File: config.mk
export PLATFORM = ihp-sg13g2
export DESIGN_NAME = seq_det_ctrl
export DESIGN_NICKNAME = d
export VERILOG_FILES = /design/src/rtl/seq_det_pkg.sv /design/src/rtl/seq_match_core.sv /design/src/rtl/seq_det_ctrl.sv
export SDC_FILE = /design/constraint.sdc
export NUM_CORES = 1
export LEC_CHECK = 0
export ABC_CLOCK_PERIOD_IN_PS = 2100
export BUFFER_PORTS_ARGS = -buffer_cell sg13g2_buf_4
export CELL_PAD_IN_SITES_DETAIL_PLACEMENT = 0
export CELL_PAD_IN_SITES_GLOBAL_PLACEMENT = 1
export CORE_UTILIZATION = 46
export DETAILED_ROUTE_END_ITERATION = 8
export PLACE_DENSITY_LB_ADDON = 0.15
export SYNTH_ARGS = -nofsm -noshare
export SYNTH_HDL_FRONTEND = slang
export SYNTH_HIERARCHICAL = 1
export SYNTH_SLANG_ARGS = --single-unit
export TNS_END_PERCENT = 20
File: constraint.sdc
create_clock -name clk -period 2.1 [get_ports clk]
set_input_delay 0.105 -clock clk [delete_from_list [all_inputs] [get_ports clk]]
set_output_delay 0.105 -clock clk [all_outputs]
set_load 0.005 [all_outputs]
File: src/rtl/seq_det_pkg.sv
// ============================================================================
//  Module   : seq_det_pkg
//  Purpose  : Shared types and reset-configuration constants for seq_det_ctrl
//  Revision : 1.0  initial release
// ============================================================================
`default_nettype none

package seq_det_pkg;

    localparam int MAXLEN_DEF = 8;
    localparam int CNTW_DEF   = 8;

    typedef enum logic [1:0] {
        ST_IDLE = 2'd0,
        ST_RUN  = 2'd1,
        ST_DONE = 2'd2
    } state_t;

    // Power-up detector setup: 4-bit pattern 1101, overlapping, free-running.
    localparam logic [31:0] c_RST_PATTERN = 32'b1101;
    localparam logic [3:0]  c_RST_LEN     = 4'd4;
    localparam logic        c_RST_OVERLAP = 1'b1;

endpackage

`default_nettype wire

File: src/rtl/seq_match_core.sv
// ============================================================================
//  Module   : seq_match_core
//  Purpose  : History shift register, bits-seen counter and masked compare
//  Revision : 1.0  initial release
// ============================================================================
`default_nettype none

module seq_match_core
    import seq_det_pkg::*;
#(
    parameter int MAXLEN = MAXLEN_DEF
) (
    input  logic              clk,
    input  logic              rst,
    input  logic              shift_en,
    input  logic              clr,
    input  logic              din,
    input  logic [MAXLEN-1:0] pattern,
    input  logic [3:0]        len,
    input  logic              overlap,
    output logic              match
);

    logic [MAXLEN-1:0] r_hist;
    logic [3:0]        r_seen;
    logic [MAXLEN-1:0] w_hist_next;
    logic [MAXLEN-1:0] w_mask;
    logic [3:0]        w_seen_next;
    logic              w_hit;

    always_comb begin
        w_mask = '0;
        for (int i = 0; i < MAXLEN; i++) begin
            w_mask[i] = (i < int'(len));
        end
    end

    // The match decision includes the bit being shifted in this cycle.
    assign w_hist_next = {r_hist[MAXLEN-2:0], din};
    assign w_seen_next = (r_seen >= len) ? r_seen : r_seen + 4'd1;
    assign w_hit       = (((w_hist_next ^ pattern) & w_mask) == '0) && (w_seen_next >= len);
    assign match       = shift_en & w_hit;

    always_ff @(posedge clk or posedge rst) begin
        if (rst) begin
            r_hist <= '0;
            r_seen <= '0;
        end else if (clr) begin
            r_hist <= '0;
            r_seen <= '0;
        end else if (shift_en) begin
            r_hist <= w_hist_next;
            r_seen <= (w_hit && !overlap) ? 4'd0 : w_seen_next;
        end
    end

endmodule

`default_nettype wire

File: src/rtl/seq_det_ctrl.sv
// ============================================================================
//  Module   : seq_det_ctrl
//  Purpose  : Programmable serial pattern detector with run/threshold FSM
//  Revision : 1.0  initial release
// ============================================================================
`default_nettype none

module seq_det_ctrl
    import seq_det_pkg::*;
#(
    parameter int MAXLEN = MAXLEN_DEF,
    parameter int CNTW   = CNTW_DEF
) (
    input  logic              clk,
    input  logic              rst,
    input  logic              cfg_valid,
    output logic              cfg_ready,
    input  logic [MAXLEN-1:0] cfg_pattern,
    input  logic [3:0]        cfg_len,
    input  logic              cfg_overlap,
    input  logic [CNTW-1:0]   cfg_thresh,
    output logic              cfg_err,
    input  logic              start,
    input  logic              stop,
    input  logic              in_valid,
    input  logic              in,
    output logic              det,
    output logic [CNTW-1:0]   match_cnt,
    output logic              busy,
    output logic              done
);

    state_t            r_state;
    logic [MAXLEN-1:0] r_pattern;
    logic [3:0]        r_len;
    logic              r_overlap;
    logic [CNTW-1:0]   r_thresh;
    logic [CNTW-1:0]   r_cnt;
    logic              r_det;
    logic              r_cfg_err;

    logic              w_cfg_fire;
    logic              w_len_ok;
    logic              w_shift_en;
    logic              w_clr;
    logic              w_match;
    logic [CNTW-1:0]   w_cnt_inc;

    assign cfg_ready  = (r_state != ST_RUN);
    assign w_cfg_fire = cfg_valid & cfg_ready;
    assign w_len_ok   = (cfg_len != 4'd0) && (int'(cfg_len) <= MAXLEN);

    // Stop takes priority: the bit offered on a stop cycle is neither shifted nor matched.
    assign w_shift_en = (r_state == ST_RUN) & in_valid & ~stop;
    assign w_clr      = (r_state != ST_RUN) & start & ~stop;
    assign w_cnt_inc  = (r_cnt == '1) ? r_cnt : r_cnt + CNTW'(1);

    seq_match_core #(
        .MAXLEN (MAXLEN)
    ) u_core (
        .clk      (clk),
        .rst      (rst),
        .shift_en (w_shift_en),
        .clr      (w_clr),
        .din      (in),
        .pattern  (r_pattern),
        .len      (r_len),
        .overlap  (r_overlap),
        .match    (w_match)
    );

    always_ff @(posedge clk or posedge rst) begin
        if (rst) begin
            r_state   <= ST_IDLE;
            r_pattern <= MAXLEN'(c_RST_PATTERN);
            r_len     <= c_RST_LEN;
            r_overlap <= c_RST_OVERLAP;
            r_thresh  <= '0;
            r_cnt     <= '0;
            r_det     <= 1'b0;
            r_cfg_err <= 1'b0;
        end else begin
            r_det     <= 1'b0;
            r_cfg_err <= w_cfg_fire & ~w_len_ok;

            if (w_cfg_fire && w_len_ok) begin
                r_pattern <= cfg_pattern;
                r_len     <= cfg_len;
                r_overlap <= cfg_overlap;
                r_thresh  <= cfg_thresh;
            end

            case (r_state)
                ST_IDLE, ST_DONE: begin
                    if (stop) begin
                        r_state <= ST_IDLE;
                    end else if (start) begin
                        r_state <= ST_RUN;
                        r_cnt   <= '0;
                    end
                end
                ST_RUN: begin
                    if (stop) begin
                        r_state <= ST_IDLE;
                    end else if (w_match) begin
                        r_det <= 1'b1;
                        r_cnt <= w_cnt_inc;
                        if ((r_thresh != '0) && (w_cnt_inc == r_thresh)) begin
                            r_state <= ST_DONE;
                        end
                    end
                end
                default: r_state <= ST_IDLE;
            endcase
        end
    end

    assign det       = r_det;
    assign cfg_err   = r_cfg_err;
    assign match_cnt = r_cnt;
    assign busy      = (r_state == ST_RUN);
    assign done      = (r_state == ST_DONE);

endmodule

`default_nettype wire
# Word-level counts from Yosys, hierarchy flattened
# Cells that the tools add are included.
[op_classes] addsub=2 multipliers=0 n_div=0 n_lt_le_gt_ge=11 eq_ne=12 n_shift=0 mux=21 n_bitwise=11 n_reduce_logical=15
[op_table] operator="8-bit two-way mux" count=5
[op_table] operator="3-bit by 4-bit less-than comparator with 1-bit output, first input constant" count=4
[op_table] operator="4-bit two-way mux" count=4
[op_table] operator="8-bit case mux with 2 select lines" count=1
[op_table] operator="7-bit two-way mux" count=2
[op_table] operator="2-bit two-way mux" count=5
[op_table] operator="8-bit by 1-bit adder with 8-bit output, second input constant" count=1
[op_table] operator="8-bit bitwise AND" count=1
[op_table] operator="8-bit == test" count=1
[op_table] operator="8-bit == test, second input constant" count=1
[op_table] operator="4-bit greater-or-equal comparator" count=2
[op_table] operator="8-bit zero test" count=1
[op_table] operator="1-bit by 4-bit less-than comparator with 1-bit output, first input constant" count=2
[op_table] operator="2-bit by 4-bit less-than comparator with 1-bit output, first input constant" count=2
[op_table] operator="8-bit nonzero test" count=1
[op_table] operator="8-bit bitwise XOR" count=1
[op_table] operator="1-bit bitwise AND" count=7
[op_table] operator="2-bit != test, second input constant" count=3
[op_table] operator="3-bit by 2-bit != test with 1-bit output, second input constant" count=2
[op_table] operator="1-bit logical AND" count=5
[op_table] operator="5-bit AND reduction" count=1
[op_table] operator="4-bit by 1-bit adder with 4-bit output, second input constant" count=1
[op_table] operator="4-bit <= comparator, second input constant" count=1
[op_table] operator="2-bit by 1-bit != test with 1-bit output, second input constant" count=2
[op_table] operator="12 further kinds" count=16
[word_totals] ff_bits=44 latchBits=0 ram_bits=0 mem_bits_ro=0 input_bits=28 output_inout_bits=13 elab_cells=82 memories=0

# Depth between registers and ports, before layout
# Gate-level depths: netlist of run 1.
[depth] ltp_word=8 mapped_depth=13 depth_no_buf=12

# By module
# The synthesis of run 1 kept the hierarchy.
[by_module_without_submodules] module="seq_det_ctrl" n_inst=1 cells_each=183 area_each_um2=3198.6 seq_area_each_um2=1616.6
[by_module_without_submodules] module="seq_match_core" n_inst=1 cells_each=96 area_each_um2=1384.4 seq_area_each_um2=538.9

# Least setup slack after synthesis of run 1
# Ideal clock, no wire load.
[synth_path] path_kind="reg2reg" from="reg r_len[3]" to="reg r_state[0]" setup_ns=0.119 t_arrival_ns=1.469 t_required_ns=1.981 path_slack_ns=0.512 path_stages_with_launch=12 path_buffers=0 period_less_slack_ns=1.588 cell_sequence="dfrbpq_1 > or2_2 > o21ai_1 > nand4_1 > a221oi_1 > and2_1 > inv_1 > a221oi_1 > o21ai_1 > a221oi_1 > nand4_1 > a21o_1"
[synth_between] elab_chain_len=7 word_cells_on_any_way=17 cone_classes="10 x order compare; 1 x eq/ne; 1 x mux; 2 x bitwise; 3 x reduce/logical"
[synth_lines] element="start: declaration" line="seq_det_ctrl.sv:35" rtl="logic [3:0] r_len;"
[synth_lines] element="start signal: assignment" line="seq_det_ctrl.sv:76" rtl="r_len <= c_RST_LEN;"
[synth_lines] element="start signal: assignment" line="seq_det_ctrl.sv:88" rtl="r_len <= cfg_len;"
[synth_lines] element="4-bit greater-or-equal comparator (tied with other cells)" line="seq_match_core.sv:40" rtl="assign w_seen_next = (r_seen >= len) ? r_seen : r_seen + 4'd1;"
[synth_lines] element="4-bit two-way mux / 8-bit bitwise AND (equally long branches)" line="seq_match_core.sv:40, seq_match_core.sv:41"
[synth_lines] element="4-bit greater-or-equal comparator / 8-bit zero test (equally long branches)" line="seq_match_core.sv:41" rtl="assign w_hit = (((w_hist_next ^ pattern) & w_mask) == '0) && (w_seen_next >= len);"
[synth_lines] element="1-bit logical AND (*)" line="seq_match_core.sv:41"
[synth_lines] element="1-bit bitwise AND (*)" line="seq_match_core.sv:42" rtl="assign match = shift_en & w_hit;"
[synth_lines] element="named net w_match" line="seq_det_ctrl.sv:46" rtl="logic w_match;"
[synth_lines] element="3-bit by 2-bit != test with 1-bit output (no source line) (*)"
[synth_lines] element="3-bit AND reduction (no source line) (*)"
[synth_lines] element="end signal: assignment" line="seq_det_ctrl.sv:74" rtl="r_state <= ST_IDLE;"
[synth_lines] element="end signal: assignment" line="seq_det_ctrl.sv:96" rtl="r_state <= ST_IDLE;"
[synth_lines] element="end signal: assignment" line="seq_det_ctrl.sv:98" rtl="r_state <= ST_RUN;"
[synth_lines] element="end: declaration" line="seq_det_ctrl.sv:33" rtl="state_t r_state;"
# The timed path passes the listed nets; every way through them passes the cells marked *.
# A chain may end at the register's enable or synchronous reset.

# Final worst setup path of run 1
[layout_path] from="reg r_len[2]" to="reg r_state[0]"
# Same word-level chain as after synthesis.

==> results of run 1 <==
final timing paths:
| kind | from | endpoint | slack (ps) | cells after the start |
|---|---|---|---|---|
| setup / recovery | r_len[2] | r_state[0] | 400 | 12 |
| hold / removal | cfg_pattern[2] | r_pattern[2] | 20 | 2 |
| setup reg to reg | r_len[2] | r_state[0] | 400 | 12 |
| hold reg to reg | r_overlap | r_overlap | 290 | 2 |
| max in group asynchronous | rst | r_thresh[5] | 1340 | 4 |
| min in group asynchronous | rst | u_core/r_hist[1] | 140 | 2 |
per-layer routing:
layer   share of wire, %  wire length (um)  vias to the layer above  global-route usage [%]
Metal2                46              3920                      953                    15.2
Metal5                 0                 0                        -                       0
Metal1                 -                 -                     1142                       -
Metal3                51              4390                       71                    12.6
Metal4               3.2               276                        0                  0.0261
flip-flops by register name, summed over array words and instances, names as in the netlist:
name	flops
match_cnt	8
r_pattern	8
r_thresh	8
u_core/r_hist	7
r_len	4
u_core/r_seen	4
r_state	2
cfg_err	1
det	1
r_overlap	1
area by class of cell:
cell class	instances	area [um2]
Timing Repair Buffer	64	773
Clock buffer	9	131
Fill cell	561	4400
Clock inverter	4	21.8
Sequential cell	44	2160
Multi-Input combinational cell	203	2160
Inverter	22	123
cell usage in the layout (no fill, tap or decap), types with 5 or more instances in the layout:
cell type / netlist / final
sg13g2_buf_4: 2 / 49
sg13g2_dfrbpq_1: 44 / 44
sg13g2_nand2_1: 35 / 35
sg13g2_inv_1: 20 / 24
sg13g2_o21ai_1: 23 / 23
sg13g2_a21oi_1: 23 / 23
sg13g2_buf_1: 3 / 22
sg13g2_mux2_1: 16 / 16
sg13g2_nand2b_1: 12 / 12
sg13g2_xor2_1: 11 / 11
sg13g2_a21o_1: 11 / 11
sg13g2_a221oi_1: 11 / 11
sg13g2_nor2_1: 9 / 9
sg13g2_and2_1: 8 / 8
sg13g2_nand3_1: 6 / 6
sg13g2_nand4_1: 5 / 5
kinds of logic after synthesis:
| family | Yosys count | share of synthesized area (%) |
|---|---|---|
| AND/OR/NAND/NOR | 101 | 19.9 |
| buffers and inverters | 32 | 5.74 |
| AO/OA/AOI/OAI | 72 | 16.6 |
| multiplexers | 16 | 6.33 |
| XOR/XNOR | 14 | 4.43 |
| flip-flops | 44 | 47.0 |
critical path: cells and delay by family (launching register included):
| kind | cells | cell delay [ps] |
|---|---|---|
| AOI/OAI and AO/OA | 6 | 660 |
| buffers and inverters | 2 | 110 |
| DFF | 1 | 190 |
| and+or+nand+nor | 4 | 630 |
power by group through the flow:
stage / sequential, uW / clock, uW / combinational, uW
6_report: 1340 / 356 / 305
5_1_grt: 1350 / 400 / 339
4_1_cts: 1340 / 365 / 301
3_5_place_dp: 1350 / 0 / 298
3_3_place_gp: 1350 / 0 / 298
2_1_floorplan: 1330 / 0 / 214
stage by stage:
stage | hold slack, ps | cells | utilization [%]
2_1_floorplan | 186 | 279 | -
3_3_place_gp | 259 | 331 | 53.1
3_5_place_dp | 262 | 331 | 53.1
4_1_cts | 11.9 | 344 | 54.6
5_1_grt | 2.32 | 346 | 55.0
6_report | 21.1 | 346 | 55.0
synth_stat cells:
library cell and instances:
sg13g2_and3_1 4, sg13g2_inv_1 20, sg13g2_or2_1 2, sg13g2_dfrbpq_1 44, sg13g2_buf_4 2, sg13g2_or4_1 1, sg13g2_a221oi_1 11, sg13g2_nor3_1 4
sg13g2_a22oi_1 4, sg13g2_inv_2 2, sg13g2_nor4_2 1, sg13g2_xor2_1 11, sg13g2_nor4_1 3, sg13g2_o21ai_1 23, sg13g2_a21o_1 11, sg13g2_a21oi_1 23
sg13g2_nand2_1 35, sg13g2_xnor2_1 3, sg13g2_buf_2 2, sg13g2_mux2_1 16, sg13g2_nand3_1 6, sg13g2_and4_1 2, sg13g2_nor2b_1 4, sg13g2_nand2b_1 12
sg13g2_nor2_1 9, sg13g2_buf_8 3, sg13g2_or2_2 1, sg13g2_and2_1 8, sg13g2_nand4_1 5, sg13g2_nand3b_1 4, sg13g2_buf_1 3
what timing repair did:
item | CTS | global route
hold buffers | 0 | 2
setup buffers | 0 | 0
endpoints found under the hold margin | 0 | 2
==> key figures, run 1 <==
Layout
  • Count of nets after finishing: 372
  • Design area: about 5400 um2
  • Proportion of layout cells with a drive suffix above 1: ~15%
  • Post-synthesis to final-layout area growth: 17.1%
  • Diodes inserted: 0

Yosys
  • Avg Synthesized Cell Area: 16.4 um2
  • FF+latch count, synth: between 40 and 50
  • Gate count after technology mapping: roughly 280
  • Number of warnings printed during yosys synthesis: 4
  • Area share of the largest cell type after synthesis: 47.0%
  • Combined area of all synthesized cells: between 4000 and 5000 um2
  • Biggest area consumer among synthesized cells: sg13g2_dfrbpq_1
  • Sequential-to-total area share from yosys stat: a little under half
  • Nets in the synthesized netlist: 307
  • Top area cells in the synthesized netlist: sg13g2_dfrbpq_1 (47%), sg13g2_mux2_1 (6.3%), sg13g2_nand2_1 (5.5%)
  • Post-synth cell types: 31

Global routing
  • Global-route usage over all layers: approximately 7%
  • Largest net degree at the start of global routing: 9
  • Total gr overflow: 0
  • Wire length of the first global-routing pass: between 10000 and 15000 um
  • Number of global-route vias before repair: approximately 2300
  • Antenna violations before repair: 0

Clock network
  • Number of CTS-inserted buffers: 9
  • Maximum number of buffers from clock root to sink: 2
  • Total of cells resized after clock tree synthesis: 0
  • Cell at the root of the clock tree: sg13g2_buf_4
  • Clock tree from TritonCTS: built
  • Skew-Pair Late Insertion Delay: ~240 ps
  • Number of clock sinks: 44
  • H-tree depth: 3
  • Clock transition at the register clock pins on the worst setup and hold paths after CTS: about 50 ps

Worst setup path
  • CP Data Arrival Time: ~1800 ps
  • Slowest Stage Delay on Critical Path: 190 ps
  • Element type at the critical path start: flip-flop
  • Sort of element at the end of the critical path: flip-flop
  • Most frequent cell on the critical path: sg13g2_a221oi_1
  • CP max FO: 5
  • Setup CP Type: flip-flop to flip-flop
  • Slowest CP cell: sg13g2_dfrbpq_1
  • Crit path required time: 2220 ps
  • Chain of cells forming the critical path: inv_1, or2_2, o21ai_1, nand4_1, a221oi_1, and2_1, inv_1, a221oi_1, o21ai_1, a221oi_1, nand4_1, a21o_1

STA
  • Final setup TNS: 0 ps
  • Slew at the pin closest to its max-slew limit: roughly 360 ps
  • Smallest setup slack after layout: a little under 400 ps
  • Min Clock Period, post-route: 1700 ps
  • Achievable Freq: 587 MHz
  • Worst clock skew: a little over 10 ps
  • Period utilization: between 80% and 90%
  • Max-fanout violation count: 0
  • Max-slew violation count: 0
  • Total count of hold-check failures in the final report: 0
  • Headroom to the max-slew limit: between 80 and 90%
  • Setup repair after global routing missed its margin: false
  • Final setup vio count: 0

Route
  • Violation count after the first detailed-route iteration: approximately 200
  • Vias after detailed routing: 2166
  • Wirelength per Cell: between 20 and 25 um
  • DRT Pass-1 Iters: 4
  • Antenna viol nets, final: 0
  • Vias/cell: 6.26
  • Detailed-route wire length: around 8600 um
  • DRC: 0

Power and ir drop
  • Sequential share of power: 66.9%
  • Power Internal: 1600 uW
  • Part of the total power dissipated in the clock network: about 18%
  • Ratio of total power to cell area: 372 nW/um2
  • IR Drop Worst-Case VDD: about 4400 uV
  • Switching pwr: 397 uW
  • Standby leakage power: around 0.3 uW
  • Total power: between 1500 and 2000 uW
  • Comb pwr share: 15.3%
  • Switching Share: 19.9%

Placement
  • Count of input and output buffers: 40
  • HPWL Detailed: 6670 um
  • GP Congestion: approximately 0.5
  • Pre-CTS setup slack: between 400 and 500 ps
  • Instance area at placement: 5180 um2

Floorplan
  • Area enclosed by the die boundary: 18200 um2
  • Die Span X: approximately 130 um
  • Core region area: ~10000 um2
  • Number of top-level pins: 41
  • Std-Cell Rows: 26
  • Chip Height: 135 um
  • Total number of tap cells: 0
  • Initial core utilization: 46.9%

Run
  • Maximum capacitance violations: 0

Status
  • Result of the run: completed

Hold path
  • Class of the most critical hold timing path: input port to flip-flop
(Power assumes the default switching activity.)
==> run 2, diff against run 1 <==
--- a/config.mk
+++ b/config.mk
@@ -5,7 +5,7 @@
 export SDC_FILE = /design/constraint.sdc
 export NUM_CORES = 1
 export LEC_CHECK = 0
-export ABC_CLOCK_PERIOD_IN_PS = 2100
+export ABC_CLOCK_PERIOD_IN_PS = 1700
 export BUFFER_PORTS_ARGS = -buffer_cell sg13g2_buf_4
 export CELL_PAD_IN_SITES_DETAIL_PLACEMENT = 0
 export CELL_PAD_IN_SITES_GLOBAL_PLACEMENT = 1
==> constraint.sdc (replaced) <==
create_clock -name clk -period 1.7 [get_ports clk]
set_input_delay 0.085 -clock clk [delete_from_list [all_inputs] [get_ports clk]]
set_output_delay 0.085 -clock clk [all_outputs]
set_load 0.005 [all_outputs]
==> key figures, run 2 (synthesis gave the netlist of run 1 again) <==
Floorplan
  • Number of top-level pins: 41 (unchanged)
  • Chip Height: 135 um (unchanged)
  • Core region area: 9770 um2 (unchanged)
  • Std-Cell Rows: 26 (unchanged)
  • Area enclosed by the die boundary: 18200 um2 (unchanged)
  • Die Span X: 135 um (unchanged)
  • Total number of tap cells: 0 (unchanged)
  • Initial core utilization: 46.9% (unchanged)

Placement
  • Instance area at placement: 5220 um2 (+0.63%)
  • GP Congestion: 0.492 (-1.6%)
  • Pre-CTS setup slack: 56.1 ps (-397 ps)
  • HPWL Detailed: 6700 um (+0.39%)
  • Count of input and output buffers: 40 (unchanged)

STA
  • Headroom to the max-slew limit: 87.3% (+1.4 points)
  • Period utilization: 94.4% (+13 points)
  • Worst hold-check slack: 33.3 ps (+12.2 ps)
  • Setup repair after global routing missed its margin: true
  • Final setup vio count: 0 (unchanged)
  • Max-fanout violation count: 0 (unchanged)
  • Smallest setup slack after layout: 95.2 ps (-301 ps)
  • Achievable Freq: 623 MHz (+6.2%)
  • Total count of hold-check failures in the final report: 0 (unchanged)
  • Min Clock Period, post-route: 1600 ps (-98.8 ps)
  • Worst clock skew: 6.45 ps (-3.94 ps)
  • Max-slew violation count: 0 (unchanged)
  • Slew at the pin closest to its max-slew limit: 319 ps (-36.0 ps)

Global routing
  • Total gr overflow: 0 (unchanged)
  • Antenna violations before repair: 0 (unchanged)
  • Wire length of the first global-routing pass: 13900 um (unchanged)
  • Largest net degree at the start of global routing: 9 (unchanged)
  • Number of global-route vias before repair: 2314 (-0.26%)
  • Global-route usage over all layers: 6.88% (-0.023 points)

Hold path
  • Class of the most critical hold timing path: input port to flip-flop

Power and ir drop
  • Total power: 2500 uW (+25%)
  • Standby leakage power: 0.298 uW (-0.88%)
  • Ratio of total power to cell area: 451 nW/um2 (+21%)
  • IR Drop Worst-Case VDD: 4750 uV (+7.0%)

Clock network
  • Number of CTS-inserted buffers: 9 (unchanged)
  • Cell at the root of the clock tree: sg13g2_buf_4
  • Number of clock sinks: 44 (unchanged)
  • Clock transition at the register clock pins on the worst setup and hold paths after CTS: 50 ps (about the same)
  • Clock tree from TritonCTS: built
  • Maximum number of buffers from clock root to sink: 2 (unchanged)
  • H-tree depth: 3 (unchanged)
  • Skew-Pair Late Insertion Delay: 230 ps (about the same)

Layout
  • Post-synthesis to final-layout area growth: 20.8%
  • Most frequent cells in the layout: sg13g2_buf_4 (50), sg13g2_dfrbpq_1 (40), sg13g2_nand2_1 (35)
  • Proportion of layout cells with a drive suffix above 1: 19.3% (+4.0 points)
  • Leading cell type in the layout, fill and taps excluded: sg13g2_buf_4
  • Layout fillers: 527 (-6.1%)
  • Diodes inserted: 0 (unchanged)
  • Final core utilization: 56.7% (+1.7 points)
  • Design area: 5540 um2 (+3.1%)
  • Count of nets after finishing: 384 (+3.2%)

Route
  • Antenna viol nets, final: 0 (unchanged)
  • Wirelength per Cell: 23.6 um (-4.9%)
  • Violation count after the first detailed-route iteration: 143 (-30%)
  • DRT Pass-1 Iters: 4 (unchanged)
  • Detailed-route wire length: 8450 um (-1.6%)
  • DRC: 0 (unchanged)
  • Vias/cell: 6.08 (-3.0%)
  • Vias after detailed routing: 2175 (+0.42%)

Worst setup path
  • Sort of element at the end of the critical path: flip-flop
  • Element type at the critical path start: flip-flop
  • CP Data Arrival Time: 1720 ps (-100 ps)
  • Crit path required time: 1820 ps (-400 ps)
  • Setup CP Type: flip-flop to flip-flop
  • CP max FO: 5 (unchanged)

Run
  • Maximum capacitance violations: 0 (unchanged)

Status
  • Result of the run: completed
[run 2: cell count changes in the layout (fill, tap and decap cells not counted), sizes merged]
cell	delta
buf	+9
dlygate4sd3	+3
[run 2: per-stage QoR]
| stage | TNS [ps] | std cells |
|---|---|---|
| CTS | 0 | 349 |
| finish | 0 | 358 |
| floorplan | 0 | 279 |
| detailed placement | 0 | 334 |
| global placement | 0 | 334 |
| global route | -33.3 | 358 |
[run 2: cell type report]
class | instances | area [um2] | share of cell area, %
multi-input combinational | 203 | 2190 | 39.6
timing repair buffer | 76 | 900 | 16.3
inverter | 22 | 131 | 2.36
sequential | 44 | 2160 | 39.1
clock buffer | 9 | 131 | 2.36
clock inverter | 4 | 21.8 | 0.393
[run 2: worst max-delay path, cell delays in order (launching register included)]
cell and delay, ps:
sg13g2_dfrbpq_2 200, sg13g2_inv_4 30, sg13g2_or2_2 160, sg13g2_o21ai_1 110
sg13g2_nand4_1 130, sg13g2_a221oi_1 140, sg13g2_and2_2 160, sg13g2_inv_2 30
sg13g2_a221oi_1 90, sg13g2_o21ai_1 70, sg13g2_a221oi_1 90, sg13g2_nand4_1 150
sg13g2_a21o_1 140
[run 2: timing repair]
action / CTS / global route
resized for setup: 0 / 14
hold buffers: 2 / 3
hold endpoints to repair: 2 / 3
setup buffers: 0 / 6
setup endpoints to repair: 0 / 4
[run 2: layer usage]
| layer | part of all wire, % | wire length [um] | vias up | global-route usage [%] |
|---|---|---|---|---|
| Metal1 | - | - | 1164 | - |
| Metal2 | 49 | 4140 | 992 | 15.6 |
| Metal3 | 50 | 4230 | 19 | 12.3 |
| Metal4 | 0.98 | 83 | 0 | 0 |
| Metal5 | 0 | 0 | - | 0 |
[run 2: path summary, 6_finish.rpt]
| check | startpoint | endpoint | cells after the start | slack [ps] |
|---|---|---|---|---|
| max | r_len[2] | r_state[0] | 12 | 100 |
| min | in | u_core/r_hist[0] | 3 | 30 |
| max reg2reg | r_len[2] | r_state[0] | 12 | 100 |
| min reg2reg | r_pattern[2] | r_pattern[2] | 2 | 280 |
| max in group asynchronous | rst | match_cnt[6] | 4 | 1030 |
| min in group asynchronous | rst | u_core/r_hist[3] | 2 | 150 |
[run 2: power breakdown]
part	switching, uW	internal [uW]
clock	232	202
sequential	85.1	1570
combinational	180	224
total	497	2000
==> run 3, diff against run 2 <==
--- a/config.mk
+++ b/config.mk
@@ -8,8 +8,8 @@
 export ABC_CLOCK_PERIOD_IN_PS = 1700
 export BUFFER_PORTS_ARGS = -buffer_cell sg13g2_buf_4
 export CELL_PAD_IN_SITES_DETAIL_PLACEMENT = 0
-export CELL_PAD_IN_SITES_GLOBAL_PLACEMENT = 1
-export CORE_UTILIZATION = 46
+export CELL_PAD_IN_SITES_GLOBAL_PLACEMENT = 2
+export CORE_UTILIZATION = 38
 export DETAILED_ROUTE_END_ITERATION = 8
 export PLACE_DENSITY_LB_ADDON = 0.15
 export SYNTH_ARGS = -nofsm -noshare
==> key figures, run 3 (synthesis gave the netlist of run 1 again) <==
STA
  • Total count of hold-check failures in the final report: 0 (unchanged)
  • Slew at the pin closest to its max-slew limit: 451 ps (+131 ps)
  • Setup repair after global routing missed its margin: true
  • Worst clock skew: 10.9 ps (+4.45 ps)
  • Period utilization: 94.7% (+0.35 points)
  • Headroom to the max-slew limit: 82.0% (-5.2 points)
  • Max-fanout violation count: 0 (unchanged)
  • Max-slew violation count: 0 (unchanged)
  • Achievable Freq: 621 MHz (-0.37%)
  • Min Clock Period, post-route: 1610 ps (+5.94 ps)
  • Final setup vio count: 0 (unchanged)

Layout
  • Leading cell type in the layout, fill and taps excluded: sg13g2_buf_4
  • Final core utilization: 47.9% (-8.8 points)
  • Post-synthesis to final-layout area growth: 21.0%
  • Proportion of layout cells with a drive suffix above 1: 17.6% (-1.6 points)
  • Design area: 5540 um2 (+0.16%)
  • Most frequent cells in the layout: sg13g2_buf_4 (49), sg13g2_dfrbpq_1 (41), sg13g2_nand2_1 (34)
  • Count of nets after finishing: 389 (+1.3%)
  • Diodes inserted: 0 (unchanged)

Worst setup path
  • Count of buffering cells on the critical path with inverters included: 1 (-1)
  • Chain of cells forming the critical path: xor2_1, a21o_1, a21o_1, a221oi_1, and2_2, inv_2, a221oi_1, o21ai_1, a221oi_1, nand4_1, o21ai_1
  • Family with the most delay on the worst path: compound AO/OA/AOI/OAI gates
  • Slowest Stage Delay on Critical Path: 200 ps (about the same)
  • CP max FO: 3 (-2)
  • Element type at the critical path start: flip-flop
  • CP Data Arrival Time: 1710 ps (about the same)
  • Setup CP Type: flip-flop to flip-flop
  • Sort of element at the end of the critical path: flip-flop
  • Startpoint of the worst register-to-register path: u_core/r_hist[3]
  • Slowest CP cell: sg13g2_dfrbpq_1
  • Most frequent cell on the critical path: sg13g2_a221oi_1
  • Setup crit start: u_core/r_hist[3]
  • Crit path required time: 1800 ps (-20 ps)

Route
  • Vias after detailed routing: 2194 (+0.87%)
  • Violation count after the first detailed-route iteration: 125 (-13%)
  • Detailed-route wire length: 8880 um (+5.2%)
  • Antenna viol nets, final: 0 (unchanged)
  • DRC: 0 (unchanged)
  • Vias/cell: 6.04 (-0.52%)
  • DRT Pass-1 Iters: 4 (unchanged)
  • Wirelength per Cell: 24.5 um (+3.7%)

Global routing
  • Total gr overflow: 0 (unchanged)
  • Wire length of the first global-routing pass: 14200 um (+2.6%)
  • Number of global-route vias before repair: 2383 (+3.0%)
  • Largest net degree at the start of global routing: 9 (unchanged)
  • Antenna violations before repair: 0 (unchanged)
  • Global-route usage over all layers: 5.96% (-0.92 points)

Placement
  • Count of input and output buffers: 40 (unchanged)
  • Instance area at placement: 5250 um2 (+0.70%)
  • GP Congestion: 0.519 (+5.4%)
  • HPWL Detailed: 6970 um (+4.0%)

Clock network
  • Clock transition at the register clock pins on the worst setup and hold paths after CTS: 50 ps (about the same)
  • Clock tree from TritonCTS: built
  • Number of CTS-inserted buffers: 9 (unchanged)
  • H-tree depth: 3 (unchanged)
  • Number of clock sinks: 44 (unchanged)
  • Skew-Pair Late Insertion Delay: 240 ps (about the same)
  • Cell at the root of the clock tree: sg13g2_buf_4
  • Maximum number of buffers from clock root to sink: 2 (unchanged)

Floorplan
  • Total number of tap cells: 0 (unchanged)
  • Initial core utilization: 39.6% (-7.4 points)
  • Die Span X: 145 um (+7.4%)
  • Number of top-level pins: 41 (unchanged)
  • Area enclosed by the die boundary: 21000 um2 (+15%)
  • Core region area: 11600 um2 (+19%)
  • Chip Height: 145 um (+7.4%)
  • Std-Cell Rows: 28 (+7.7%)

Status
  • Result of the run: completed

Hold path
  • Hold path start: in
  • Class of the most critical hold timing path: input port to flip-flop

Power and ir drop
  • Standby leakage power: 0.403 uW (+35%)
  • Ratio of total power to cell area: 449 nW/um2 (-0.48%)
  • IR Drop Worst-Case VDD: 5860 uV (+23%)

Run
  • Maximum capacitance violations: 0 (unchanged)
run 3: layout make-up:
cell class / instances / area (um2)
fillers: 702 / 6040
flip-flops and latches: 44 / 2160
clock inverters: 4 / 21.8
inverters: 22 / 127
repair buffers: 81 / 929
clock buffers: 9 / 131
multi-input cells: 203 / 2180
run 3: repair_timing:
item	4_1_cts	5_1_grt
setup buffers	0	5
resized for setup	0	8
endpoints found under the hold margin	5	0
endpoints found under the setup margin	0	9
hold buffers	5	0
run 3: path summary, 6_finish.rpt:
path,endpoint,slack [ps],depth (start not counted)
hold / removal,u_core/r_hist[0],30,3
min in group asynchronous,u_core/r_hist[1],120,2
setup / recovery,r_state[1],90,11
hold reg to reg,r_overlap,290,2
max in group asynchronous,r_thresh[2],1000,4
setup reg to reg,r_state[1],90,11
run 3: where the power goes:
| group | internal (uW) | total (uW) | switching (uW) |
|---|---|---|---|
| Combinational | 217 | 388 | 171 |
| Clock | 202 | 441 | 239 |
| Sequential | 1570 | 1660 | 86.0 |
| Total | 1990 | 2490 | 496 |
run 3: per-stage QoR:
| stage | power (uW) | std cells | hold WS [ps] | worst slack [ps] | setup TNS (ps) |
|---|---|---|---|---|---|
| finish | 2490 | 363 | 31.7 | 89.3 | 0 |
| global route | 2600 | 363 | 13.5 | -46.9 | -67.8 |
| CTS | 2490 | 358 | 21.5 | 13.1 | 0 |
| detailed placement | 2050 | 340 | 240 | 31.5 | 0 |
| global placement | 2040 | 340 | 238 | 89.7 | 0 |
| floorplan | 1910 | 279 | 166 | 112 | 0 |
run 3: worst reg2reg max path, delay by kind of cell (launching register included):
family,cells,stage delay [ps]
simple gates,2,320
buf+inv,1,30
flops,1,200
compound gates,7,800
xor+xnor,1,140
run 3: routing by layer:
metal	routed length, um	up-vias	GRT usage (%)
Metal2	4170	1006	13.1
Metal3	4670	12	11.0
Metal4	43	0	0
Metal1	-	1176	-
Metal5	0	-	0
